Note: the PDK is modified. The flow below ran on ASAP7 with modified .lib files, in which the cells' delays, pin capacitances and power were randomly rescaled. The results are therefore not those of the original ASAP7. The other PDK files (.lef, .gds, wire RC) are unchanged.

**src/rtl/keccak_sponge_ctrl.sv**
```systemverilog
// SHAKE128/SHAKE256 sponge sequencer: absorbs 64-bit lanes, pads, drives Keccak-f and squeezes lanes.
// Optional SPONGE_STATE_CLR_EN adds a one-cycle CLEAR state that pulses state_clr_o after start.
`timescale 1ns/1ps
module keccak_sponge_ctrl #(
  parameter int RATE128 = 21,
  parameter int RATE256 = 17
) (
  input  logic        clk,
  input  logic        reset,
  input  logic        start_i,
  input  logic        mode_i,
  input  logic [15:0] out_lanes_i,
  input  logic        in_valid_i,
  output logic        in_ready_o,
  input  logic [63:0] in_data_i,
  input  logic        in_last_i,
  output logic [4:0]  lane_idx_o,
  output logic        lane_xor_en_o,
  output logic [63:0] lane_xor_data_o,
  output logic        state_clr_o,
  output logic        perm_start_o,
  input  logic        perm_done_i,
  input  logic [63:0] state_rd_data_i,
  output logic        out_valid_o,
  input  logic        out_ready_i,
  output logic [63:0] out_data_o,
  output logic        busy_o,
  output logic        done_o,
  output logic [2:0]  state_o
);

  // Both lane streams are valid/ready: a lane moves on a rising edge where valid and ready are both high;
  // the producer holds valid and data steady until that edge.

  typedef enum logic [2:0] {
    S_IDLE    = 3'd0,
`ifdef SPONGE_STATE_CLR_EN
    S_CLEAR   = 3'd1,
`endif
    S_ABSORB  = 3'd2,
    S_PAD     = 3'd3,
    S_PERM    = 3'd4,
    S_SQUEEZE = 3'd5
  } state_t;

  localparam logic [4:0] R128 = 5'(RATE128);
  localparam logic [4:0] R256 = 5'(RATE256);
  localparam logic [63:0] PAD_LO   = 64'h0000_0000_0000_001F;
  localparam logic [63:0] PAD_HI   = 64'h8000_0000_0000_0000;
  localparam logic [63:0] PAD_BOTH = 64'h8000_0000_0000_001F;

  state_t      state_q, state_d;
  state_t      ret_q, ret_d;
  logic [4:0]  cnt_q, cnt_d;
  logic [15:0] rem_q, rem_d;
  logic        mode_q, mode_d;
  logic        pad_hi_q, pad_hi_d;
  logic        perm_start_q, perm_start_d;
  logic        done_q, done_d;

  logic [4:0]  rate;
  logic [4:0]  cnt_inc;
  logic        out_valid;

  assign rate    = mode_q ? R256 : R128;
  assign cnt_inc = 5'(cnt_q + 5'd1);

  always_ff @(posedge clk or negedge reset) begin
    if (!reset) begin
      state_q      <= S_IDLE;
      ret_q        <= S_ABSORB;
      cnt_q        <= '0;
      rem_q        <= '0;
      mode_q       <= 1'b0;
      pad_hi_q     <= 1'b0;
      perm_start_q <= 1'b0;
      done_q       <= 1'b0;
    end else begin
      state_q      <= state_d;
      ret_q        <= ret_d;
      cnt_q        <= cnt_d;
      rem_q        <= rem_d;
      mode_q       <= mode_d;
      pad_hi_q     <= pad_hi_d;
      perm_start_q <= perm_start_d;
      done_q       <= done_d;
    end
  end

  always_comb begin
    state_d         = state_q;
    ret_d           = ret_q;
    cnt_d           = cnt_q;
    rem_d           = rem_q;
    mode_d          = mode_q;
    pad_hi_d        = pad_hi_q;
    done_d          = 1'b0;
    in_ready_o      = 1'b0;
    lane_idx_o      = '0;
    lane_xor_en_o   = 1'b0;
    lane_xor_data_o = '0;
    state_clr_o     = 1'b0;
    out_valid       = 1'b0;
    case (state_q)
      S_IDLE: begin
        if (start_i) begin
          mode_d   = mode_i;
          rem_d    = (out_lanes_i == 16'd0) ? 16'd1 : out_lanes_i;
          cnt_d    = '0;
          pad_hi_d = 1'b0;
`ifdef SPONGE_STATE_CLR_EN
          state_d  = S_CLEAR;
`else
          state_d  = S_ABSORB;
`endif
        end
      end
`ifdef SPONGE_STATE_CLR_EN
      S_CLEAR: begin
        state_clr_o = 1'b1;
        state_d     = S_ABSORB;
      end
`endif
      S_ABSORB: begin
        in_ready_o = 1'b1;
        lane_idx_o = cnt_q;
        if (in_valid_i) begin
          lane_xor_en_o   = 1'b1;
          lane_xor_data_o = in_data_i;
          // A full block forces a permutation first; a last lane then pads from lane 0.
          if (cnt_inc == rate) begin
            cnt_d   = '0;
            state_d = S_PERM;
            ret_d   = in_last_i ? S_PAD : S_ABSORB;
          end else begin
            cnt_d = cnt_inc;
            if (in_last_i) state_d = S_PAD;
          end
        end
      end
      S_PAD: begin
        lane_xor_en_o = 1'b1;
        if (pad_hi_q || (cnt_q == 5'(rate - 5'd1))) begin
          lane_idx_o      = 5'(rate - 5'd1);
          lane_xor_data_o = pad_hi_q ? PAD_HI : PAD_BOTH;
          pad_hi_d        = 1'b0;
          cnt_d           = '0;
          ret_d           = S_SQUEEZE;
          state_d         = S_PERM;
        end else begin
          lane_idx_o      = cnt_q;
          lane_xor_data_o = PAD_LO;
          pad_hi_d        = 1'b1;
        end
      end
      S_PERM: begin
        if (perm_done_i) state_d = ret_q;
      end
      S_SQUEEZE: begin
        out_valid  = 1'b1;
        lane_idx_o = cnt_q;
        if (out_ready_i) begin
          rem_d = 16'(rem_q - 16'd1);
          if (rem_q == 16'd1) begin
            done_d  = 1'b1;
            cnt_d   = '0;
            state_d = S_IDLE;
          end else if (cnt_inc == rate) begin
            cnt_d   = '0;
            ret_d   = S_SQUEEZE;
            state_d = S_PERM;
          end else begin
            cnt_d = cnt_inc;
          end
        end
      end
      default: state_d = S_IDLE;
    endcase
    perm_start_d = (state_d == S_PERM) && (state_q != S_PERM);
  end

  assign perm_start_o = perm_start_q;
  assign done_o       = done_q;
  assign out_valid_o  = out_valid;
  assign out_data_o   = out_valid ? state_rd_data_i : 64'd0;
  assign busy_o       = (state_q != S_IDLE);
  assign state_o      = state_q;

endmodule
```
**config.mk**
```make
export PLATFORM = asap7
export DESIGN_NAME = keccak_sponge_ctrl
export DESIGN_NICKNAME = d
export VERILOG_FILES = /design/src/rtl/keccak_sponge_ctrl.sv
export SDC_FILE = /design/constraint.sdc
export NUM_CORES = 1
export LEC_CHECK = 0
export BC_NLDM_LIB_FILES = /design/modified/asap7sc7p5t_AO_RVT_FF_nldm_211120.lib /design/modified/asap7sc7p5t_INVBUF_RVT_FF_nldm_220122.lib /design/modified/asap7sc7p5t_OA_RVT_FF_nldm_211120.lib /design/modified/asap7sc7p5t_SIMPLE_RVT_FF_nldm_211120.lib /design/modified/asap7sc7p5t_SEQ_RVT_FF_nldm_220123.lib
export BUFFER_PORTS_ARGS = -buffer_cell BUFx3_ASAP7_75t_R
export CAP_MARGIN = 5
export CORE_AREA = 1 1 12.1 12.3
export CORNER = BC
export CTS_CLUSTER_SIZE = 16
export DETAILED_ROUTE_END_ITERATION = 8
export DIE_AREA = 0 0 13.1 13.3
export PLACE_DENSITY = 0.86
export SLEW_MARGIN = 20
export SYNTH_ARGS = -nofsm -noshare
export SYNTH_HDL_FRONTEND = slang
export SYNTH_SLANG_ARGS = --single-unit
```
**constraint.sdc**
```tcl
# times in ps, capacitances in fF
create_clock -name clk -period 148 [get_ports clk]
set_input_delay 14.8 -clock clk [delete_from_list [all_inputs] [get_ports clk]]
set_output_delay 14.8 -clock clk [all_outputs]
set_load 2 [all_outputs]
```
**asap7_excerpts/config.mk**
```make
# Excerpt of asap7/config.mk
# The design's config.mk overrides what is set with ?=.
export DONT_USE_CELLS          = *x1p*_ASAP7* *xp*_ASAP7*
export DONT_USE_CELLS          += SDF* ICG*
export PLACE_DENSITY ?= 0.60
export MIN_ROUTING_LAYER       ?= M2
export MIN_CLK_ROUTING_LAYER   ?= M4
export MAX_ROUTING_LAYER       ?= M7
```
**asap7_excerpts/tech.lef**
```lef
# Excerpt of asap7/lef/asap7_tech_1x_201209.lef
LAYER M2
  TYPE ROUTING ;
  DIRECTION HORIZONTAL ;
  WIDTH 0.018 ;
  PITCH 0.045 0.036 ;
END M2
LAYER M3
  TYPE ROUTING ;
  DIRECTION VERTICAL ;
  PITCH 0.036 ;
  WIDTH 0.018 ;
END M3
LAYER M4
  TYPE ROUTING ;
  DIRECTION HORIZONTAL ;
  PITCH 0.048 ;
  WIDTH 0.024 ;
END M4
LAYER M5
  TYPE ROUTING ;
  DIRECTION VERTICAL ;
  PITCH 0.048 ;
  WIDTH 0.024 ;
END M5
LAYER M6
  TYPE ROUTING ;
  DIRECTION HORIZONTAL ;
  PITCH 0.064 ;
  WIDTH 0.032 ;
END M6
LAYER M7
  TYPE ROUTING ;
  DIRECTION VERTICAL ;
  PITCH 0.064 ;
  WIDTH 0.032 ;
  TYPE ROUTING ;
  DIRECTION VERTICAL ;
END M7
# Excerpt of asap7/lef/asap7sc7p5t_28_R_1x_220121a.lef
SITE asap7sc7p5t
  CLASS CORE ;
  SIZE 0.054 BY 0.270 ;
END asap7sc7p5t
```
**asap7_excerpts/setRC.tcl**
```tcl
# Excerpt of asap7/setRC.tcl
# Resistance in kohm and capacitance in fF, per um of wire. Final timing uses extracted values instead.
set_layer_rc -layer M2 -resistance 4.62311E-02 -capacitance 1.84542E-01
set_layer_rc -layer M3 -resistance 3.63251E-02 -capacitance 1.53955E-01
set_layer_rc -layer M4 -resistance 2.03083E-02 -capacitance 1.89434E-01
set_layer_rc -layer M5 -resistance 1.93005E-02 -capacitance 1.71593E-01
set_layer_rc -layer M6 -resistance 1.18619E-02 -capacitance 1.76146E-01
set_layer_rc -layer M7 -resistance 1.25311E-02 -capacitance 1.47030E-01
set_wire_rc -signal -resistance 3.23151E-02 -capacitance 1.73323E-01
set_wire_rc -clock -resistance 5.13971E-02 -capacitance 1.44549E-01
```
**asap7_excerpts/modified/cells.lib**
```liberty
/* Modified .lib (not the original ASAP7 values) */
/* An excerpt, not the whole library; the values are the modified ones that the flow read. It holds,
   for a selection of cell families, the type with the most instances after synthesis (run 1). It
   also covers part of the worst setup path after synthesis (run 1). Delay tables are given for some
   arcs of that path, cut to the rows and columns near its slews and loads. Of an arc's conditions,
   only those that set its delay on the path are kept. Further tables are examples, with their first
   few index points only. All files have the units and conditions of the first. Everything else is
   left out. */
/* /design/modified/asap7sc7p5t_AO_RVT_FF_nldm_211120.lib (modified) */
library (asap7sc7p5t_AO_RVT_FF_nldm_211120) {
  delay_model : table_lookup;
  capacitive_load_unit (1,ff);
  leakage_power_unit : "1pW";
  time_unit : "1ps";
  voltage_unit : "1V";
  nom_voltage : 0.77;
  lu_table_template (delay_template_7x7_x1) {
    variable_1 : input_net_transition;
    variable_2 : total_output_net_capacitance;
  }
  power_lut_template (power_template_7x7_x1) {
    variable_1 : input_transition_time;
    variable_2 : total_output_net_capacitance;
  }
  cell (AO21x1_ASAP7_75t_R) {
    area : 0.08748;
    leakage_power () {
      value : 68.8927;
    }
    pin (Y) {
      direction : output;
      function : "(A1 * A2) + (B)";
      timing () {
        related_pin : "A2";
        timing_sense : positive_unate;
        timing_type : combinational;
        cell_rise (delay_template_7x7_x1) {
          index_1 ("5, 10");
          index_2 ("1.44, 2.88");
          values ( \
            "14.2211, 18.166", \
            "15.5591, 19.508" \
          );
        }
      }
      internal_power () {
        related_pin : "B";
        when : "(!A1 * !A2)";
        rise_power (power_template_7x7_x1) {
          index_1 ("5, 10, 20");
          index_2 ("0.72, 1.44");
          values ( \
            "0.158195, 0.165637", \
            "0.150599, 0.156723", \
            "0.146152, 0.151703" \
          );
        }
      }
    }
    pin (A1) {
      direction : input;
      capacitance : 0.688209;
      rise_capacitance : 0.688209;
      fall_capacitance : 0.678873;
    }
    pin (A2) {
      direction : input;
      capacitance : 0.703932;
      rise_capacitance : 0.703932;
      fall_capacitance : 0.703741;
    }
    pin (B) {
      direction : input;
      capacitance : 0.704254;
      rise_capacitance : 0.695768;
      fall_capacitance : 0.704254;
    }
  }
}
/* /design/modified/asap7sc7p5t_INVBUF_RVT_FF_nldm_220122.lib (modified) */
library (asap7sc7p5t_INVBUF_RVT_FF_nldm_211120) {
  lu_table_template (delay_template_7x7_x1) {
    variable_1 : input_net_transition;
    variable_2 : total_output_net_capacitance;
  }
  cell (BUFx2_ASAP7_75t_R) {
    area : 0.0729;
    leakage_power () {
      value : 52.1872;
    }
    pin (Y) {
      direction : output;
      function : "A";
    }
    pin (A) {
      direction : input;
      capacitance : 0.588583;
      rise_capacitance : 0.588583;
      fall_capacitance : 0.58824;
    }
  }
  cell (BUFx6f_ASAP7_75t_R) {
    area : 0.1458;
    pin (Y) {
      direction : output;
      function : "A";
      timing () {
        related_pin : "A";
        timing_sense : positive_unate;
        timing_type : combinational;
        cell_rise (delay_template_7x7_x1) {
          index_1 ("5, 10");
          index_2 ("2.88, 5.76");
          values ( \
            "6.26058, 7.21185", \
            "7.14291, 8.08937" \
          );
        }
      }
    }
    pin (A) {
      direction : input;
      capacitance : 1.35982;
      rise_capacitance : 1.35982;
      fall_capacitance : 1.35621;
    }
  }
  cell (INVx1_ASAP7_75t_R) {
    area : 0.04374;
    leakage_power () {
      value : 34.247;
    }
    pin (Y) {
      direction : output;
      function : "!A";
      timing () {
        related_pin : "A";
        timing_sense : negative_unate;
        timing_type : combinational;
        cell_rise (delay_template_7x7_x1) {
          index_1 ("5, 10");
          index_2 ("0.72, 1.44");
          values ( \
            "2.67699, 3.69488", \
            "3.4388, 4.56165" \
          );
        }
      }
    }
    pin (A) {
      direction : input;
      capacitance : 0.663205;
      rise_capacitance : 0.663168;
      fall_capacitance : 0.663205;
    }
  }
}
/* /design/modified/asap7sc7p5t_OA_RVT_FF_nldm_211120.lib (modified) */
library (asap7sc7p5t_OA_RVT_FF_nldm_211120) {
  lu_table_template (delay_template_7x7_x1) {
    variable_1 : input_net_transition;
    variable_2 : total_output_net_capacitance;
  }
  cell (OA211x2_ASAP7_75t_R) {
    area : 0.11664;
    pin (Y) {
      direction : output;
      function : "(A1 * B * C) + (A2 * B * C)";
      timing () {
        related_pin : "C";
        timing_sense : positive_unate;
        timing_type : combinational;
        when : "(A1 * !A2 * B)";
        cell_rise (delay_template_7x7_x1) {
          index_1 ("5, 10, 20");
          index_2 ("1.44, 2.88, 5.76");
          values ( \
            "15.3395, 17.5293, 21.1608", \
            "15.9336, 18.123, 21.7544", \
            "16.9659, 19.144, 22.7675" \
          );
        }
      }
    }
    pin (A1) {
      direction : input;
      capacitance : 0.459991;
      rise_capacitance : 0.456143;
      fall_capacitance : 0.459991;
    }
    pin (A2) {
      direction : input;
      capacitance : 0.484856;
      rise_capacitance : 0.484557;
      fall_capacitance : 0.484856;
    }
    pin (B) {
      direction : input;
      capacitance : 0.371464;
      rise_capacitance : 0.371464;
      fall_capacitance : 0.365747;
    }
    pin (C) {
      direction : input;
      capacitance : 0.380172;
      rise_capacitance : 0.380172;
      fall_capacitance : 0.373271;
    }
  }
  cell (OA21x2_ASAP7_75t_R) {
    area : 0.10206;
    leakage_power () {
      value : 89.9787;
    }
    pin (Y) {
      direction : output;
      function : "(A1 * B) + (A2 * B)";
    }
    pin (A1) {
      direction : input;
      capacitance : 0.525603;
      rise_capacitance : 0.518602;
      fall_capacitance : 0.525603;
    }
    pin (A2) {
      direction : input;
      capacitance : 0.551216;
      rise_capacitance : 0.551216;
      fall_capacitance : 0.551158;
    }
    pin (B) {
      direction : input;
      capacitance : 0.540873;
      rise_capacitance : 0.540873;
      fall_capacitance : 0.534864;
    }
  }
}
/* /design/modified/asap7sc7p5t_SIMPLE_RVT_FF_nldm_211120.lib (modified) */
library (asap7sc7p5t_SIMPLE_RVT_FF_nldm_250407) {
  lu_table_template (delay_template_7x7) {
    variable_1 : input_net_transition;
    variable_2 : total_output_net_capacitance;
  }
  power_lut_template (power_template_7x7) {
    variable_1 : input_transition_time;
    variable_2 : total_output_net_capacitance;
  }
  cell (AND2x2_ASAP7_75t_R) {
    area : 0.08748;
    pin (Y) {
      direction : output;
      function : "(A * B)";
      timing () {
        related_pin : "B";
        timing_sense : positive_unate;
        timing_type : combinational;
        cell_rise (delay_template_7x7) {
          index_1 ("5, 10");
          index_2 ("1.44, 2.88, 5.76");
          values ( \
            "9.45919, 11.0916, 13.8984", \
            "10.4048, 12.0301, 14.8456" \
          );
        }
      }
    }
    pin (A) {
      direction : input;
      capacitance : 0.571182;
      rise_capacitance : 0.571182;
      fall_capacitance : 0.559778;
    }
    pin (B) {
      direction : input;
      capacitance : 0.582781;
      rise_capacitance : 0.5819;
      fall_capacitance : 0.582781;
    }
  }
  cell (AND3x1_ASAP7_75t_R) {
    area : 0.08748;
    cell_leakage_power : 49.6514;
    leakage_power () {
      value : 49.6514;
    }
    pin (Y) {
      direction : output;
      function : "(A * B * C)";
      internal_power () {
        related_pin : "C";
        rise_power (power_template_7x7) {
          index_1 ("5, 10");
          index_2 ("0.72, 1.44");
          values ( \
            "0.344019, 0.353361", \
            "0.333875, 0.343116" \
          );
        }
      }
    }
    pin (A) {
      direction : input;
      capacitance : 0.659855;
      rise_capacitance : 0.658946;
      fall_capacitance : 0.659855;
    }
    pin (B) {
      direction : input;
      capacitance : 0.618571;
      rise_capacitance : 0.618571;
      fall_capacitance : 0.607289;
    }
    pin (C) {
      direction : input;
      capacitance : 0.651871;
      rise_capacitance : 0.651871;
      fall_capacitance : 0.639813;
    }
  }
  cell (NAND2x1_ASAP7_75t_R) {
    area : 0.08748;
    cell_leakage_power : 56.2276;
    leakage_power () {
      value : 56.2276;
    }
    pin (Y) {
      direction : output;
      function : "(!A) + (!B)";
    }
    pin (A) {
      direction : input;
      capacitance : 1.14372;
      rise_capacitance : 1.14372;
      fall_capacitance : 1.10803;
    }
    pin (B) {
      direction : input;
      capacitance : 1.14538;
      rise_capacitance : 1.14368;
      fall_capacitance : 1.14538;
    }
  }
  cell (NAND2x2_ASAP7_75t_R) {
    area : 0.1458;
    pin (Y) {
      direction : output;
      function : "(!A) + (!B)";
      timing () {
        related_pin : "A";
        timing_sense : negative_unate;
        timing_type : combinational;
        cell_rise (delay_template_7x7) {
          index_1 ("20, 40");
          index_2 ("2.88, 5.76");
          values ( \
            "11.2843, 14.4505", \
            "15.0167, 19.1455" \
          );
        }
      }
    }
    pin (A) {
      direction : input;
      capacitance : 2.22504;
      rise_capacitance : 2.22504;
      fall_capacitance : 2.15836;
    }
    pin (B) {
      direction : input;
      capacitance : 2.35507;
      rise_capacitance : 2.35103;
      fall_capacitance : 2.35507;
    }
  }
  cell (NOR2x1_ASAP7_75t_R) {
    area : 0.08748;
    cell_leakage_power : 33.4872;
    leakage_power () {
      value : 33.4872;
    }
    pin (Y) {
      direction : output;
      function : "(!A * !B)";
      timing () {
        related_pin : "A";
        timing_sense : negative_unate;
        timing_type : combinational;
        cell_rise (delay_template_7x7) {
          index_1 ("5, 10");
          index_2 ("0.72, 1.44");
          values ( \
            "4.46188, 5.70414", \
            "5.26333, 6.54524" \
          );
        }
      }
    }
    pin (A) {
      direction : input;
      capacitance : 1.14391;
      rise_capacitance : 1.10539;
      fall_capacitance : 1.14391;
    }
    pin (B) {
      direction : input;
      capacitance : 1.1594;
      rise_capacitance : 1.1594;
      fall_capacitance : 1.15734;
    }
  }
  cell (OR3x1_ASAP7_75t_R) {
    area : 0.08748;
    cell_leakage_power : 46.5963;
    leakage_power () {
      value : 46.5963;
    }
    pin (Y) {
      direction : output;
      function : "(A) + (B) + (C)";
    }
    pin (A) {
      direction : input;
      capacitance : 0.699454;
      rise_capacitance : 0.699454;
      fall_capacitance : 0.69814;
    }
    pin (B) {
      direction : input;
      capacitance : 0.65611;
      rise_capacitance : 0.643562;
      fall_capacitance : 0.65611;
    }
    pin (C) {
      direction : input;
      capacitance : 0.691507;
      rise_capacitance : 0.677484;
      fall_capacitance : 0.691507;
    }
  }
  cell (OR5x1_ASAP7_75t_R) {
    area : 0.11664;
    pin (Y) {
      direction : output;
      function : "(A) + (B) + (C) + (D) + (E)";
      timing () {
        related_pin : "E";
        timing_sense : positive_unate;
        timing_type : combinational;
        cell_fall (delay_template_7x7) {
          index_1 ("5, 10, 20");
          index_2 ("2.88, 5.76");
          values ( \
            "33.063, 40.1188", \
            "33.7591, 40.8095", \
            "34.9623, 42.0022" \
          );
        }
      }
    }
    pin (A) {
      direction : input;
      capacitance : 0.607054;
      rise_capacitance : 0.607054;
      fall_capacitance : 0.605017;
    }
    pin (B) {
      direction : input;
      capacitance : 0.559051;
      rise_capacitance : 0.54686;
      fall_capacitance : 0.559051;
    }
    pin (C) {
      direction : input;
      capacitance : 0.556907;
      rise_capacitance : 0.544124;
      fall_capacitance : 0.556907;
    }
    pin (D) {
      direction : input;
      capacitance : 0.557342;
      rise_capacitance : 0.543565;
      fall_capacitance : 0.557342;
    }
    pin (E) {
      direction : input;
      capacitance : 0.600964;
      rise_capacitance : 0.586311;
      fall_capacitance : 0.600964;
    }
  }
  cell (TIEHIx1_ASAP7_75t_R) {
    area : 0.04374;
    cell_leakage_power : 0.761064;
    leakage_power () {
      value : 0.761064;
    }
    pin (H) {
      direction : output;
      function : "1";
    }
  }
  cell (XNOR2x1_ASAP7_75t_R) {
    area : 0.17496;
    cell_leakage_power : 119.447;
    leakage_power () {
      value : 119.447;
    }
    pin (Y) {
      direction : output;
      function : "(A * B) + (!A * !B)";
      timing () {
        related_pin : "A";
        timing_sense : positive_unate;
        timing_type : combinational;
        when : "B";
        cell_fall (delay_template_7x7) {
          index_1 ("10, 20, 40");
          index_2 ("0.72, 1.44");
          values ( \
            "7.47007, 8.27659", \
            "8.77537, 9.62268", \
            "10.7683, 11.6365" \
          );
        }
      }
    }
    pin (A) {
      direction : input;
      capacitance : 1.61397;
      rise_capacitance : 1.57112;
      fall_capacitance : 1.61397;
    }
    pin (B) {
      direction : input;
      capacitance : 1.63127;
      rise_capacitance : 1.61755;
      fall_capacitance : 1.63127;
    }
  }
}
/* /design/modified/asap7sc7p5t_SEQ_RVT_FF_nldm_220123.lib (modified) */
library (asap7sc7p5t_SEQ_RVT_FF_nldm_220123) {
  lu_table_template (delay_template_7x7) {
    variable_1 : input_net_transition;
    variable_2 : total_output_net_capacitance;
  }
  power_lut_template (passive_power_template_7x1) {
    variable_1 : input_transition_time;
  }
  cell (DFFASRHQNx1_ASAP7_75t_R) {
    area : 0.37908;
    leakage_power () {
      value : 238.339;
    }
    pin (QN) {
      direction : output;
      function : "IQN";
      timing () {
        related_pin : "CLK";
        timing_sense : non_unate;
        timing_type : rising_edge;
        cell_fall (delay_template_7x7) {
          index_1 ("5, 10, 20");
          index_2 ("1.44, 2.88, 5.76");
          values ( \
            "24.6688, 28.5215, 34.3978", \
            "25.6065, 29.4596, 35.3342", \
            "27.3121, 31.1705, 37.0453" \
          );
        }
      }
    }
    pin (CLK) {
      direction : input;
      capacitance : 0.437742;
      rise_capacitance : 0.437742;
      fall_capacitance : 0.437573;
      internal_power () {
        when : "(!D * !RESETN * !SETN * !QN)";
        rise_power (passive_power_template_7x1) {
          index_1 ("5, 10");
          values ( \
            "0.49506, 0.487897" \
          );
        }
      }
    }
    pin (D) {
      direction : input;
      capacitance : 0.542383;
      rise_capacitance : 0.542383;
      fall_capacitance : 0.539845;
    }
    pin (RESETN) {
      direction : input;
      capacitance : 0.698531;
      rise_capacitance : 0.698531;
      fall_capacitance : 0.696264;
    }
    pin (SETN) {
      direction : input;
      capacitance : 1.01308;
      rise_capacitance : 1.01104;
      fall_capacitance : 1.01308;
    }
    ff (IQN,IQNN) {
      clear : "!SETN";
      clocked_on : "CLK";
      next_state : "!D";
      preset : "!RESETN";
    }
  }
}
```
# results with the modified .lib
# The excerpt's cells in the synthesized netlist (run 1)
synth_cells_by_type:
  columns: ["lib_cell", "n", "total_area_um2"]
  rows:
  - ["AND3x1", 138, 12.072]
  - ["BUFx2", 35, 2.552]
  - ["AO21x1", 34, 2.974]
  - ["DFFASRHQNx1", 31, 11.751]
  - ["INVx1", 27, 1.181]
  - ["AND2x2", 16, 1.400]
  - ["OA21x2", 12, 1.225]
  - ["NOR2x1", 12, 1.050]
  - ["NAND2x1", 7, 0.612]
  - ["OR3x1", 7, 0.612]
  - ["OA211x2", 5, 0.583]
  - ["OR5x1", 3, 0.350]
  - ["BUFx6f", 2, 0.292]
  - ["XNOR2x1", 1, 0.175]
  - ["NAND2x2", 1, 0.146]
  - ["TIEHIx1", 1, 0.044]
  - ["other types (22)", 65, 7.625]
  - ["all cells", 397, 44.644]

# Worst setup path after synthesis (run 1), arc by arc
# Ideal clock, no wire load.
synth_path_start:
  path_type: "reg-to-output"
  launch_clock_arrival_ps: 0.0
synth_path_arcs:
  columns: ["lib_cell", "arc", "edges", "in_slew_ps", "fanout", "output_load_fF", "arc_delay_ps", "t_out_ps"]
  rows:
  - ["DFFASRHQNx1", "CLK to QN", "rise to fall", 0.0, 4, 4.39, 30.7, 30.7]
  - ["XNOR2x1", "A to Y", "fall to fall", 20.7, 1, 0.60, 8.7, 39.4]
  - ["OR5x1", "E to Y", "fall to fall", 4.5, 3, 3.23, 33.9, 73.2]
  - ["NAND2x2", "A to Y", "fall to rise", 20.2, 6, 5.54, 14.3, 87.5]
  - ["OA211x2", "C to Y", "rise to rise", 18.3, 1, 1.36, 16.7, 104.2]
  - ["BUFx6f", "A to Y", "rise to rise", 7.6, 6, 4.81, 7.4, 111.5]
  - ["AND2x2", "B to Y", "rise to rise", 4.6, 5, 3.74, 11.9, 123.4]
  - ["AO21x1", "A2 to Y", "rise to rise", 9.8, 1, 2.00, 17.0, 140.4]
synth_capture:
  arrival_time_ps: 140.4
  required_time_ps: 133.2
  setup_slack_ps: -7.2

# results with the modified .lib
==> results of run 1 <==
[layout make-up]
| cell class | count | share of cell area |
|---|---|---|
| clock buffer | 6 | 0.00754 |
| clock inverter | 2 | 0.00170 |
| inverter | 28 | 0.0170 |
| multi-input combinational | 294 | 0.378 |
| sequential | 31 | 0.152 |
| tap | 82 | 0.0309 |
| tie | 32 | 0.0181 |
| timing repair buffer | 338 | 0.395 |
[power by group through the flow]
stage / combinational [mW] / sequential, mW / clock, mW
global placement: 2.39 / 0.878 / 0
floorplan: 1.68 / 0.866 / 0
CTS: 2.59 / 0.869 / 0.237
finish: 2.84 / 0.869 / 0.237
global route: 2.92 / 0.876 / 0.247
detailed placement: 2.42 / 0.884 / 0
[registers in the layout (all words and copies together), names as in the netlist]
signal / cells
ret_q: 3
mode_q: 1
state_o: 3
cnt_q: 5
done_o: 1
rem_q: 16
perm_start_o: 1
pad_hi_q: 1
[metal layers]
layer / vias to the layer above / GRT usage / part of all wire
M2: 2800 / 0.233 / 0.30
M5: 0 / 0.0373 / 0.052
M7: - / 0 / 0
M6: 0 / 0 / 0
M1: 2056 / - / -
M3: 542 / 0.233 / 0.47
M4: 147 / 0.0610 / 0.17
[synthesized netlist by cell type]
| cell type | instances |
|---|---|
| NAND2x2_ASAP7_75t_R | 1 |
| NOR2x1_ASAP7_75t_R | 12 |
| OR5x1_ASAP7_75t_R | 3 |
| AND4x2_ASAP7_75t_R | 2 |
| AO21x1_ASAP7_75t_R | 34 |
| AO221x1_ASAP7_75t_R | 1 |
| BUFx2_ASAP7_75t_R | 35 |
| OR4x1_ASAP7_75t_R | 3 |
| OA21x2_ASAP7_75t_R | 12 |
| AND3x1_ASAP7_75t_R | 138 |
| OA211x2_ASAP7_75t_R | 5 |
| OR2x2_ASAP7_75t_R | 5 |
| AOI22x1_ASAP7_75t_R | 2 |
| AND4x1_ASAP7_75t_R | 4 |
| AO32x1_ASAP7_75t_R | 4 |
| TIELOx1_ASAP7_75t_R | 1 |
| BUFx6f_ASAP7_75t_R | 2 |
| NAND3x1_ASAP7_75t_R | 1 |
| AOI221x1_ASAP7_75t_R | 1 |
| AND2x2_ASAP7_75t_R | 16 |
| OR3x2_ASAP7_75t_R | 1 |
| AO22x1_ASAP7_75t_R | 5 |
| BUFx3_ASAP7_75t_R | 4 |
| AO221x2_ASAP7_75t_R | 1 |
| AND5x1_ASAP7_75t_R | 4 |
| OAI22x1_ASAP7_75t_R | 5 |
| OR3x1_ASAP7_75t_R | 7 |
| TIEHIx1_ASAP7_75t_R | 1 |
| BUFx4f_ASAP7_75t_R | 1 |
| NAND2x1_ASAP7_75t_R | 7 |
| DFFASRHQNx1_ASAP7_75t_R | 31 |
| XNOR2x1_ASAP7_75t_R | 1 |
| INVx1_ASAP7_75t_R | 27 |
| OAI21x1_ASAP7_75t_R | 6 |
| INVx2_ASAP7_75t_R | 1 |
| OA22x2_ASAP7_75t_R | 1 |
| XOR2x2_ASAP7_75t_R | 1 |
| AOI21x1_ASAP7_75t_R | 11 |
[worst max path at each step]
stage              from            end  slack [ps]  depth (start not counted)
3_5_place_dp   cnt_q[2]       ret_q[2]           1                          7
5_1_grt          mode_q  lane_idx_o[2]         -18                          9
4_1_cts          mode_q  lane_idx_o[2]         -12                          8
3_3_place_gp   cnt_q[2]  lane_idx_o[2]           4                          8
2_1_floorplan  cnt_q[1]  lane_idx_o[2]        -0.8                          7
6_report         mode_q  lane_idx_o[2]         -15                          9
[cells in the final DEF, fill, tap and decap left out, drive strengths merged, types with 6 or more instances in the layout]
cell       instances
OR3                8
OA21              12
NOR2              12
AND4               6
AO21              34
DFFASRHQN         31
AOI21             11
NAND2              8
BUF              344
INV               30
AND2              16
AND3             138
OAI21              6
TIEHI             31
[per-stage QoR]
step	std cells	TNS (ps)	setup slack (ps)	cell area (sq um)
final	813	-257	-15.4	77.3
after floorplan	427	-0.849	-0.849	46.0
after global placement	788	0	3.54	73.4
after CTS	807	-41.3	-12.2	75.9
after global routing	813	-95.1	-18.1	77.3
after detailed placement	788	0	1.10	73.4
[worst register-to-register path, stage by stage (launching register included)]
cell	delay, ps
DFFASRHQNx1_ASAP7_75t_R	31
XNOR2x1_ASAP7_75t_R	9
OR5x1_ASAP7_75t_R	21
BUFx3_ASAP7_75t_R	9
NAND2x2_ASAP7_75t_R	8
BUFx6f_ASAP7_75t_R	7
BUFx3_ASAP7_75t_R	10
AND3x4_ASAP7_75t_R	14
AND5x1_ASAP7_75t_R	19
AO21x1_ASAP7_75t_R	11
[logic make-up (layout without fill, tap and decap cells)]
group,count (synthesis),after routing
buffers and inverters,70,374
AOI/OAI and AO/OA,88,88
other,2,32
xor gates and xnor gates,2,2
DFF,31,31
and+or+nand+nor,204,204
[timing repair]
action / in CTS / in global routing
setup endpoints to repair: 71 / 128
cloned: 0 / 2
gates resized for setup: 15 / 19
setup buffers: 11 / 7
pin swaps: 14 / 11
hold buffers: 1 / 0
hold endpoints to repair: 27 / 0
==> results.txt, run 1 <==
----------------------------------------------------
[Outcome]
  Run status ... finished, violations left
  Violated checks ... negative hold slack, negative setup slack

[Critical path]
  Largest fanout on the critical path ... 3
  Worst Setup End Kind ... output pin
  Start-to-end type of the worst setup path ... flop to output pin
  Worst path arrival time ... 149 ps
  Critical path required time ... 133 ps
  Buffer and inverter count on the worst path ... 3
  Worst path top cell family by delay ... simple AND/OR/NAND/NOR gates
  Crit path largest cell delay ... 31 ps
  Slowest-stage cell, CP ... DFFASRHQNx1_ASAP7_75t_R
  Critical R2R Launch ... mode_q
  Worst path cell trace ... XNOR2x1 > OR5x1 > BUFx3 > NAND2x2 > BUFx6f > AND3x4 > NOR2x1 > AO21x1 > BUFx3
  Reg-to-reg critical path endpoint ... cnt_q[3]
  Cell seen most often among critical-path stages ... BUFx3_ASAP7_75t_R
  Worst setup slack for register-to-register paths ... 0.5 ps
  Number of cells on the worst reg-to-reg path ... 9
  Crit path launch type ... flop

[Hold path]
  Classification of the worst-slack hold path ... input port to asynchronous set/reset pin

[Yosys]
  Post-synthesis compound-gate area fraction ... 0.214
  Combinational family with the most area after synthesis ... simple AND/OR/NAND/NOR gates
  Cell variety after synth ... 38
  Most area-hungry cell type in the Yosys netlist ... AND3x1_ASAP7_75t_R
  Share of synthesized cell area in and, or, nand and nor gates ... 0.411
  Biggest area contributors in the synthesized netlist ... AND3x1_ASAP7_75t_R, DFFASRHQNx1_ASAP7_75t_R, AO21x1_ASAP7_75t_R
  Sequential cell area fraction in the yosys report ... 0.263
  Post-synthesis instance area ... 44.6 sq um
  Count of synthesis-stage warnings from yosys ... 1
  Cells after Synth ... 397
  Fraction of post-synthesis cell area in the top cell type by area ... 0.270
  Average cell area after synthesis ... 0.112 sq um
  Post-synthesis xor/xnor area fraction ... 0.00751
  Total of flip-flops plus latches after synthesis ... 31
  Post-synthesis share of cell area spent on full adders, half adders and majority gates ... 0

[Floorplanning]
  Core area ... 123 sq um
  Die Y ... 13.3 um
  # IOs ... 295
  Initial Util ... 0.364
  FP Rows ... 41
  Die extent in x ... 13.1 um
  Floorplan die area ... 174 sq um

[Global routing]
  Global-route wire length before repair ... 2.60 mm
  Tot GR Track Use ... 0.115
  Pin count of the biggest net entering global routing ... 73
  Via count of the first global-routing pass ... 5063
  Total gr overflow ... 0

[Placed design]
  Buffers added on ports ... 293
  Final weighted congestion of routability-driven global placement ... 0.586
  HPWL after detailed placement ... 1.47 mm

[Clock network]
  Clock tree sinks ... 31
  H-tree depth ... 2
  Root cell of the clock tree ... BUFx4_ASAP7_75t_R
  Maximum count of clock buffers along a single path ... 2
  Number of buffers inserted during clock tree synthesis ... 5
  CTS tree ... built
  CTS clk-pin slew, worst paths ... 9 ps
  Clock Latency Late Sink ... 23 ps

[Routing]
  M3 WL ... 867 um
  Routed WL ... 1.83 mm
  Average wire per standard cell ... 2.25 um
  Final ANT Viol Nets ... 0
  DRC violation total after the first TritonRoute iteration ... 120
  Wire length on M2 ... 555 um
  DRC errors left ... 0
  Overall via count from detail_route ... 5545
  Via-per-instance ratio ... 6.82
  Count of TritonRoute iterations in the first routing pass ... 4
  M4 wire length ... 312 um

[Timing]
  Final worst path period share ... 1.10
  Setup ws final ... -15.4 ps
  RSZ-0062 raised after global routing ... true
  Final number of hold-violating endpoints ... 2
  Maximum clock skew at final layout ... 1.80 ps
  Worst slack on hold paths ... -0.795 ps
  Period minus WS final ... 163 ps
  Slew of the pin with the lowest slew margin ... 137 ps
  Setup Viol. Count Final ... 42
  Slew Limit Fails ... 0
  Worst relative slew slack ... 0.572
  Achievable clock frequency ... 6120 MHz

[Finish]
  Share of cells above drive strength 1 ... 0.551
  Util after Layout ... 0.631
  Area of the multi-input gates ... 29.2 sq um
  Number of nets in the finished design ... 882
  Synth-to-layout area growth ... 73.3%
  Register area ... 11.8 sq um
  Total of fill cells in the finished design ... 663
  # diodes ... 0

[Power]
  Power density of the placed cells ... 51000 nW/um^2
  Internal Pwr Total ... 2.50 mW
  Clock group share of total power ... 0.060
  Total chip power ... 3.95 mW
  Leak ... 37.7 nW
  Sequential share of power ... 0.220
  Worst supply voltage drop on vdd ... 49300 uV
  Net Sw Power ... 1.45 mW
  Logic gate share of total power ... 0.720
  Switching power share of the total ... 0.367

[Flow run]
  Count of max-cap constraint violations ... 0

----------------------------------------------------
(Power assumes the default switching activity.)
==> run 2: changes to the inputs <==
--- a/config.mk
+++ b/config.mk
@@ -5,15 +5,16 @@
 export SDC_FILE = /design/constraint.sdc
 export NUM_CORES = 1
 export LEC_CHECK = 0
+export ABC_AREA = 1
 export BC_NLDM_LIB_FILES = /design/modified/asap7sc7p5t_AO_RVT_FF_nldm_211120.lib /design/modified/asap7sc7p5t_INVBUF_RVT_FF_nldm_220122.lib /design/modified/asap7sc7p5t_OA_RVT_FF_nldm_211120.lib /design/modified/asap7sc7p5t_SIMPLE_RVT_FF_nldm_211120.lib /design/modified/asap7sc7p5t_SEQ_RVT_FF_nldm_220123.lib
 export BUFFER_PORTS_ARGS = -buffer_cell BUFx3_ASAP7_75t_R
 export CAP_MARGIN = 5
-export CORE_AREA = 1 1 12.1 12.3
+export CORE_AREA = 1 1 12.4 12.6
 export CORNER = BC
 export CTS_CLUSTER_SIZE = 16
 export DETAILED_ROUTE_END_ITERATION = 8
-export DIE_AREA = 0 0 13.1 13.3
-export PLACE_DENSITY = 0.86
+export DIE_AREA = 0 0 13.4 13.6
+export PLACE_DENSITY = 0.87
 export SLEW_MARGIN = 20
 export SYNTH_ARGS = -nofsm -noshare
 export SYNTH_HDL_FRONTEND = slang
# results with the modified .lib
==> run 2 against run 1 <==
Against the previous run:
- the flow now finishes without violations
- synthesized cell count increased by 14%
- register-to-register slack better by 14 ps
- wire length down 10%
- flip-flop and latch count stayed put
- maximum frequency rose by 12%
- sequential power fell by 1%
- clock skew about the same
==> results.txt, run 2 <==
----------------------------------------------------
[Yosys]
  Post-synthesis instance area ... 49.7 sq um (was 44.6 sq um)
  Most area-hungry cell type in the Yosys netlist ... DFFASRHQNx1_ASAP7_75t_R (was AND3x1_ASAP7_75t_R)
  Fraction of post-synthesis cell area in the top cell type by area ... 0.236 (was 0.270)
  Leading cell types by count after synthesis ... AND3x1_ASAP7_75t_R, AND2x2_ASAP7_75t_R, INVx1_ASAP7_75t_R (was AND3x1_ASAP7_75t_R, BUFx2_ASAP7_75t_R, AO21x1_ASAP7_75t_R)
  Async S/R FF share, synth ... 1.00 (unchanged)
  Average cell area after synthesis ... 0.110 sq um (was 0.112 sq um)
  Cell variety after synth ... 40 (was 38)
  Top_reg_cell synth ... DFFASRHQNx1_ASAP7_75t_R (unchanged)
  Biggest area contributors in the synthesized netlist ... DFFASRHQNx1_ASAP7_75t_R, AND3x1_ASAP7_75t_R, AND2x2_ASAP7_75t_R (was AND3x1_ASAP7_75t_R, DFFASRHQNx1_ASAP7_75t_R, AO21x1_ASAP7_75t_R)
  Total of flip-flops plus latches after synthesis ... 31 (unchanged)
  Most frequent cell after synthesis ... AND3x1_ASAP7_75t_R (unchanged)
  Count of synthesis-stage warnings from yosys ... 1 (unchanged)
  Cells after Synth ... 452 (was 397)
  Sequential cell area fraction in the yosys report ... 0.236 (was 0.263)

[Finish]
  # diodes ... 0 (unchanged)
  Share of cells above drive strength 1 ... 0.559 (was 0.551)
  Largest register FFs ... 16 (unchanged)
  Register with the highest flop count ... rem_q (unchanged)
  Most common cell after layout, fill and taps aside ... BUFx3_ASAP7_75t_R (unchanged)
  Number of nets in the finished design ... 925 (was 882)
  Leading cell types in the layout, fill and taps excluded ... BUFx3_ASAP7_75t_R, AND3x1_ASAP7_75t_R, AND2x2_ASAP7_75t_R, INVx1_ASAP7_75t_R, NOR2x1_ASAP7_75t_R (was BUFx3_ASAP7_75t_R, AND3x1_ASAP7_75t_R, AO21x1_ASAP7_75t_R, DFFASRHQNx1_ASAP7_75t_R, TIEHIx1_ASAP7_75t_R)
  Top flop regs ... rem_q: 16 flops, cnt_q: 5 flops (unchanged)
  Synth-to-layout area growth ... 59.7% (was 73.3%)
  Final Non-Filler Cells ... 858 (was 813)

[Clock network]
  H-tree depth ... 2 (unchanged)
  CTS tree ... built (unchanged)
  Root cell of the clock tree ... BUFx4_ASAP7_75t_R (unchanged)
  Maximum count of clock buffers along a single path ... 2 (unchanged)
  CTS clk-pin slew, worst paths ... 8 ps (was 9 ps)
  Clock tree sinks ... 31 (unchanged)
  Clock Latency Late Sink ... 22 ps (was 23 ps)
  Number of buffers inserted during clock tree synthesis ... 5 (unchanged)

[Timing]
  Setup Viol. Count Final ... 0 (was 42)
  Period minus WS final ... 146 ps (was 163 ps)
  Worst relative slew slack ... 0.826 (was 0.572)
  Achievable clock frequency ... 6850 MHz (was 6120 MHz)
  Final worst path period share ... 0.986 (was 1.10)
  RSZ-0062 raised after global routing ... true (unchanged)
  Slew of the pin with the lowest slew margin ... 55.8 ps (was 137 ps)
  Worst slack on hold paths ... 1.14 ps (was -0.795 ps)
  Final number of hold-violating endpoints ... 0 (was 2)
  Maximum clock skew at final layout ... 1.77 ps (was 1.80 ps)
  Slew Limit Fails ... 0 (unchanged)

[Placed design]
  Cell Count Post-Placement ... 837 (was 788)
  HPWL after detailed placement ... 1.38 mm (was 1.47 mm)
  Buffers added on ports ... 293 (unchanged)
  Final weighted congestion of routability-driven global placement ... 0.631 (was 0.586)

[Routing]
  M3 WL ... 699 um (was 867 um)
  M4 wire length ... 239 um (was 312 um)
  Count of TritonRoute iterations in the first routing pass ... 3 (was 4)
  Via-per-instance ratio ... 6.09 (was 6.82)
  Average wire per standard cell ... 1.91 um (was 2.25 um)
  DRC errors left ... 0 (unchanged)
  Overall via count from detail_route ... 5225 (was 5545)
  Wire length on M2 ... 551 um (was 555 um)
  DRC violation total after the first TritonRoute iteration ... 114 (was 120)
  Routed WL ... 1.64 mm (was 1.83 mm)
  Final ANT Viol Nets ... 0 (unchanged)

[Power]
  Leak ... 39.8 nW (was 37.7 nW)
  Power density of the placed cells ... 42300 nW/um^2 (was 51000 nW/um^2)
  Worst supply voltage drop on vdd ... 16700 uV (was 49300 uV)

[Outcome]
  Run status ... completed (was finished, violations left)

[Critical path]
  Start-to-end type of the worst setup path ... flop to output pin (unchanged)
  Crit path launch type ... flop (unchanged)
  Largest fanout on the critical path ... 46 (was 3)
  Worst path arrival time ... 131 ps (was 149 ps)
  Worst Setup End Kind ... output pin (unchanged)
  Worst setup path startpoint ... state_o[2] (was mode_q)
  Critical R2R Launch ... state_o[2] (was mode_q)
  Critical path required time ... 133 ps (about the same)

[Hold path]
  Worst min-delay path startpoint ... out_lanes_i[1]
  Classification of the worst-slack hold path ... input port to flop (was input port to asynchronous set/reset pin)

[Global routing]
  GR M4 Demand/Resource ... 0.0538 (was 0.0610)
  Via count of the first global-routing pass ... 4898 (was 5063)
  Tot GR Track Use ... 0.103 (was 0.115)
  Global-route M2 utilization ... 0.216 (was 0.233)
  Global-route wire length before repair ... 2.41 mm (was 2.60 mm)
  Busiest layer in global routing ... M2 (unchanged)
  M3 Track Usage GR ... 0.197 (was 0.233)
  Pin count of the biggest net entering global routing ... 60 (was 73)
  Total gr overflow ... 0 (unchanged)

[Flow run]
  Count of max-cap constraint violations ... 0 (unchanged)

[Floorplanning]
  Core area ... 129 sq um (was 123 sq um)
  Die Y ... 13.6 um (was 13.3 um)
  # IOs ... 295 (unchanged)
  FP Rows ... 42 (was 41)
  Die extent in x ... 13.4 um (was 13.1 um)
  Initial Util ... 0.387 (was 0.364)
  Floorplan die area ... 182 sq um (was 174 sq um)

----------------------------------------------------
## run 2: cell count changes in the layout (fill, tap and decap cells not counted), sizes merged, moves of 8 or more
cell,change
AND3,-63
INV,+32
AO21,-15
NOR2,+36
OAI21,+30
AOI21,-8
NAND2,+34
BUF,-23
OA21,-8
AND2,+53
## run 2: repair_timing
item / CTS / global route
pin swaps: 2 / 3
hold endpoints to repair: 30 / 0
resized for setup: 0 / 7
hold buffers: 3 / 0
endpoints found under the setup margin: 5 / 20
setup buffers: 6 / 4
## run 2: critical path, stage by stage, from the launching register on
cell	delay (ps)
DFFASRHQNx1_ASAP7_75t_R	33
INVx5_ASAP7_75t_R	5
AND3x4_ASAP7_75t_R	15
BUFx4_ASAP7_75t_R	16
AND2x2_ASAP7_75t_R	17
BUFx3_ASAP7_75t_R	7
## run 2: path summary, 6_finish.rpt
kind	cells after the start	slack, ps	end
max	5	2	out_data_o[61]
min	3	1	rem_q[1]
max reg2reg	9	15	rem_q[9]
min reg2reg	1	23	ret_q[1]
max in group asynchronous	2	126	ret_q[1]
min in group asynchronous	2	2	rem_q[6]
## run 2: per-layer routing
| metal | part of all wire | vias to the layer above |
|---|---|---|
| M1 | - | 2050 |
| M2 | 0.34 | 2577 |
| M3 | 0.43 | 449 |
| M4 | 0.15 | 149 |
| M5 | 0.090 | 0 |
| M6 | 0 | 0 |
| M7 | 0 | - |
## run 2: final cells by class
| type | count | area, sq um |
|---|---|---|
| timing repair buffer | 314 | 27.6 |
| multi-input combinational | 328 | 32.4 |
| fill | 692 | 49.2 |
| tie | 32 | 1.40 |
| sequential | 31 | 11.8 |
| inverter | 61 | 3.00 |
| clock buffer | 7 | 0.656 |
| tap | 84 | 2.45 |
| clock inverter | 1 | 0.0583 |
## run 2: cells by family after synthesis
| group | synth area share |
|---|---|
| DFF | 0.236 |
| xor gates and xnor gates | 0.0226 |
| other | 0.00176 |
| AOI/OAI and AO/OA | 0.154 |
| buffers and inverters | 0.113 |
| and+or+nand+nor | 0.473 |
## run 2: report_power, final
group / total [mW] / switching (mW) / internal (mW)
Clock: 0.236 / 0.103 / 0.133
Sequential: 0.856 / 0.147 / 0.709
Combinational: 2.26 / 1.09 / 1.17
## run 2: through the flow
step / power, mW / TNS (ps) / util / worst slack (ps) / cell area, sq um
final: 3.36 / 0 / 0.617 / 2.05 / 79.4
after global routing: 3.46 / -6.42 / 0.617 / -0.922 / 79.4
after CTS: 3.33 / 0 / 0.612 / 0.459 / 78.8
after detailed placement: 3.06 / 0 / 0.601 / 15.2 / 77.3
after global placement: 3.05 / 0 / 0.601 / 16.8 / 77.3
after floorplan: 2.44 / 0 / - / 25.0 / 51.0
==> run 3: changes to the inputs <==
--- a/config.mk
+++ b/config.mk
@@ -14,6 +14,7 @@
 export CTS_CLUSTER_SIZE = 16
 export DETAILED_ROUTE_END_ITERATION = 8
 export DIE_AREA = 0 0 13.4 13.6
+export HOLD_SLACK_MARGIN = 3.0
 export PLACE_DENSITY = 0.87
 export SLEW_MARGIN = 20
 export SYNTH_ARGS = -nofsm -noshare
# results with the modified .lib
==> run 3 against run 2 <==
Against the previous run:
- count of clock-buffer cells in the layout stayed put
- wire length decreased by 0.31%
- via count grew 0.52%
- critical endpoint unchanged
- largest power group unchanged
==> results.txt, run 3 (synthesis results as in run 2) <==
----------------------------------------------------
[Floorplanning]
  Core area ... 129 sq um (unchanged)
  Die extent in x ... 13.4 um (unchanged)
  # IOs ... 295 (unchanged)
  Die Y ... 13.6 um (unchanged)
  Initial Util ... 0.387 (unchanged)
  Floorplan die area ... 182 sq um (unchanged)
  FP Rows ... 42 (unchanged)

[Critical path]
  Crit path launch type ... flop (unchanged)
  Largest fanout on the critical path ... 46 (unchanged)
  Worst setup path startpoint ... state_o[2] (unchanged)
  Critical path required time ... 133 ps (about the same)
  Worst setup slack for register-to-register paths ... 18 ps (was 15 ps)
  Number of cells on the worst reg-to-reg path ... 9 (unchanged)
  Critical R2R Launch ... state_o[2] (unchanged)
  Start-to-end type of the worst setup path ... flop to output pin (unchanged)
  Worst path arrival time ... 132 ps (was 131 ps)
  Worst setup path endpoint ... out_data_o[61] (unchanged)
  Worst Setup End Kind ... output pin (unchanged)
  Reg-to-reg critical path endpoint ... rem_q[9] (unchanged)

[Global routing]
  Tot GR Track Use ... 0.103 (about the same)
  Via count of the first global-routing pass ... 4919 (was 4898)
  Total gr overflow ... 0 (unchanged)
  Global-route wire length before repair ... 2.42 mm (was 2.41 mm)
  Pin count of the biggest net entering global routing ... 60 (unchanged)

[Finish]
  Final Non-Filler Cells ... 861 (was 858)
  Number of nets in the finished design ... 928 (was 925)
  Most common cell after layout, fill and taps aside ... BUFx3_ASAP7_75t_R (unchanged)
  Top flop regs ... rem_q: 16 flops, cnt_q: 5 flops (unchanged)
  Synth-to-layout area growth ... 60.1% (was 59.7%)
  Largest register FFs ... 16 (unchanged)
  Register with the highest flop count ... rem_q (unchanged)
  Leading cell types in the layout, fill and taps excluded ... BUFx3_ASAP7_75t_R, AND3x1_ASAP7_75t_R, AND2x2_ASAP7_75t_R, INVx1_ASAP7_75t_R, NOR2x1_ASAP7_75t_R (unchanged)
  # diodes ... 0 (unchanged)
  Share of cells above drive strength 1 ... 0.561 (was 0.559)

[Placed design]
  Buffers added on ports ... 293 (unchanged)
  Cell Count Post-Placement ... 837 (unchanged)
  HPWL after detailed placement ... 1.38 mm (unchanged)
  Final weighted congestion of routability-driven global placement ... 0.631 (unchanged)

[Routing]
  DRC errors left ... 0 (unchanged)
  Average wire per standard cell ... 1.90 um (was 1.91 um)
  DRC violation total after the first TritonRoute iteration ... 107 (was 114)
  Top metal layer carrying routed signals ... M5 (unchanged)
  Final ANT Viol Nets ... 0 (unchanged)
  Overall via count from detail_route ... 5252 (was 5225)
  Via-per-instance ratio ... 6.10 (was 6.09)
  Wire length on M2 ... 547 um (was 551 um)
  M3 WL ... 700 um (was 699 um)
  Routed WL ... 1.63 mm (was 1.64 mm)
  M4 wire length ... 239 um (unchanged)
  Count of TritonRoute iterations in the first routing pass ... 4 (was 3)

[Timing]
  RSZ-0062 raised after global routing ... true (unchanged)
  Final worst path period share ... 0.989 (was 0.986)
  Maximum clock skew at final layout ... 1.75 ps (was 1.77 ps)
  Setup Total Neg Slack ... 0 ps (unchanged)
  Worst relative slew slack ... 0.826 (about the same)
  Period minus WS final ... 146 ps (about the same)
  Achievable clock frequency ... 6830 MHz (was 6850 MHz)
  Final number of hold-violating endpoints ... 0 (unchanged)
  Slew of the pin with the lowest slew margin ... 55.7 ps (was 55.8 ps)
  Setup Viol. Count Final ... 0 (unchanged)
  Slew Limit Fails ... 0 (unchanged)

[Power]
  Net Sw Power ... 1.34 mW (about the same)
  Internal Pwr Total ... 2.02 mW (was 2.01 mW)
  Sequential share of power ... 0.255 (about the same)
  Clock group share of total power ... 0.070 (about the same)
  Power density of the placed cells ... 42200 nW/um^2 (was 42300 nW/um^2)
  Logic gate share of total power ... 0.675 (about the same)
  Worst supply voltage drop on vdd ... 16600 uV (was 16700 uV)
  Leak ... 39.9 nW (was 39.8 nW)
  Switching power share of the total ... 0.399 (was 0.400)

[Outcome]
  Run status ... completed (unchanged)

[Flow run]
  Count of max-cap constraint violations ... 0 (unchanged)

[Clock network]
  Clock Latency Late Sink ... 22 ps (about the same)
  CTS clk-pin slew, worst paths ... 8 ps (about the same)
  CTS tree ... built (unchanged)
  Root cell of the clock tree ... BUFx4_ASAP7_75t_R (unchanged)
  Maximum count of clock buffers along a single path ... 2 (unchanged)
  Number of buffers inserted during clock tree synthesis ... 5 (unchanged)
  H-tree depth ... 2 (unchanged)
  Clock tree sinks ... 31 (unchanged)

[Hold path]
  Classification of the worst-slack hold path ... input port to asynchronous set/reset pin (was input port to flop)

----------------------------------------------------
run 3: what timing repair did:
| item | 4_1_cts | 5_1_grt |
|---|---|---|
| setup buffers | 6 | 4 |
| pin swaps | 2 | 3 |
| hold buffers | 6 | 0 |
| gates resized for setup | 0 | 7 |
| endpoints found under the setup margin | 5 | 20 |
| hold endpoints to repair | 36 | 0 |
run 3: cell type report:
class,count,area (sq um)
Clock buffer,7,0.656
Clock inverter,1,0.0583
Fill cell,691,49.0
Inverter,61,3.00
Multi-Input combinational cell,328,32.4
Sequential cell,31,11.8
Tap cell,84,2.45
Tie cell,32,1.40
Timing Repair Buffer,317,27.9
run 3: how the worst min path moves through the flow:
| stage | cells past startpoint | endpoint | start | slack (ps) |
|---|---|---|---|---|
| after detailed placement | 1 | rem_q[6] | reset | 22 |
| after global placement | 1 | rem_q[9] | reset | 22 |
| after floorplan | 0 | ret_q[1] | reset | -0.9 |
| after CTS | 2 | rem_q[6] | reset | 3 |
| final | 2 | rem_q[6] | reset | 2 |
| after global routing | 2 | mode_q | mode_i | 3 |
run 3: per-layer routing:
metal,vias to the layer above,GRT usage
M1,2056,-
M2,2577,0.217
M3,473,0.198
M4,146,0.0534
M5,0,0.0392
M6,0,0
M7,-,0
run 3: critical path, stage by stage, from the launching register on:
cell	delay, ps
DFFASRHQNx1_ASAP7_75t_R	33
INVx5_ASAP7_75t_R	5
AND3x4_ASAP7_75t_R	15
BUFx4_ASAP7_75t_R	16
AND2x2_ASAP7_75t_R	17
BUFx3_ASAP7_75t_R	7
run 3: power groups by stage:
stage	Clock [mW]	Sequential [mW]	Combinational, mW
after floorplan	0	0.862	1.58
after global placement	0	0.874	2.18
after detailed placement	0	0.878	2.18
after CTS	0.238	0.859	2.24
after global routing	0.248	0.866	2.35
final	0.234	0.856	2.26
run 3: per-stage QoR:
| stage | worst slack [ps] | instance area, sq um | total power, mW | hold slack (ps) | utilization |
|---|---|---|---|---|---|
| global placement | 16.8 | 77.3 | 3.05 | 21.6 | 0.601 |
| finish | 1.56 | 79.6 | 3.35 | 2.14 | 0.619 |
| CTS | 0.459 | 79.0 | 3.33 | 3.38 | 0.614 |
| global route | -0.852 | 79.6 | 3.46 | 3.22 | 0.619 |
| detailed placement | 15.2 | 77.3 | 3.06 | 21.5 | 0.601 |
| floorplan | 25.0 | 51.0 | 2.44 | -0.933 | - |
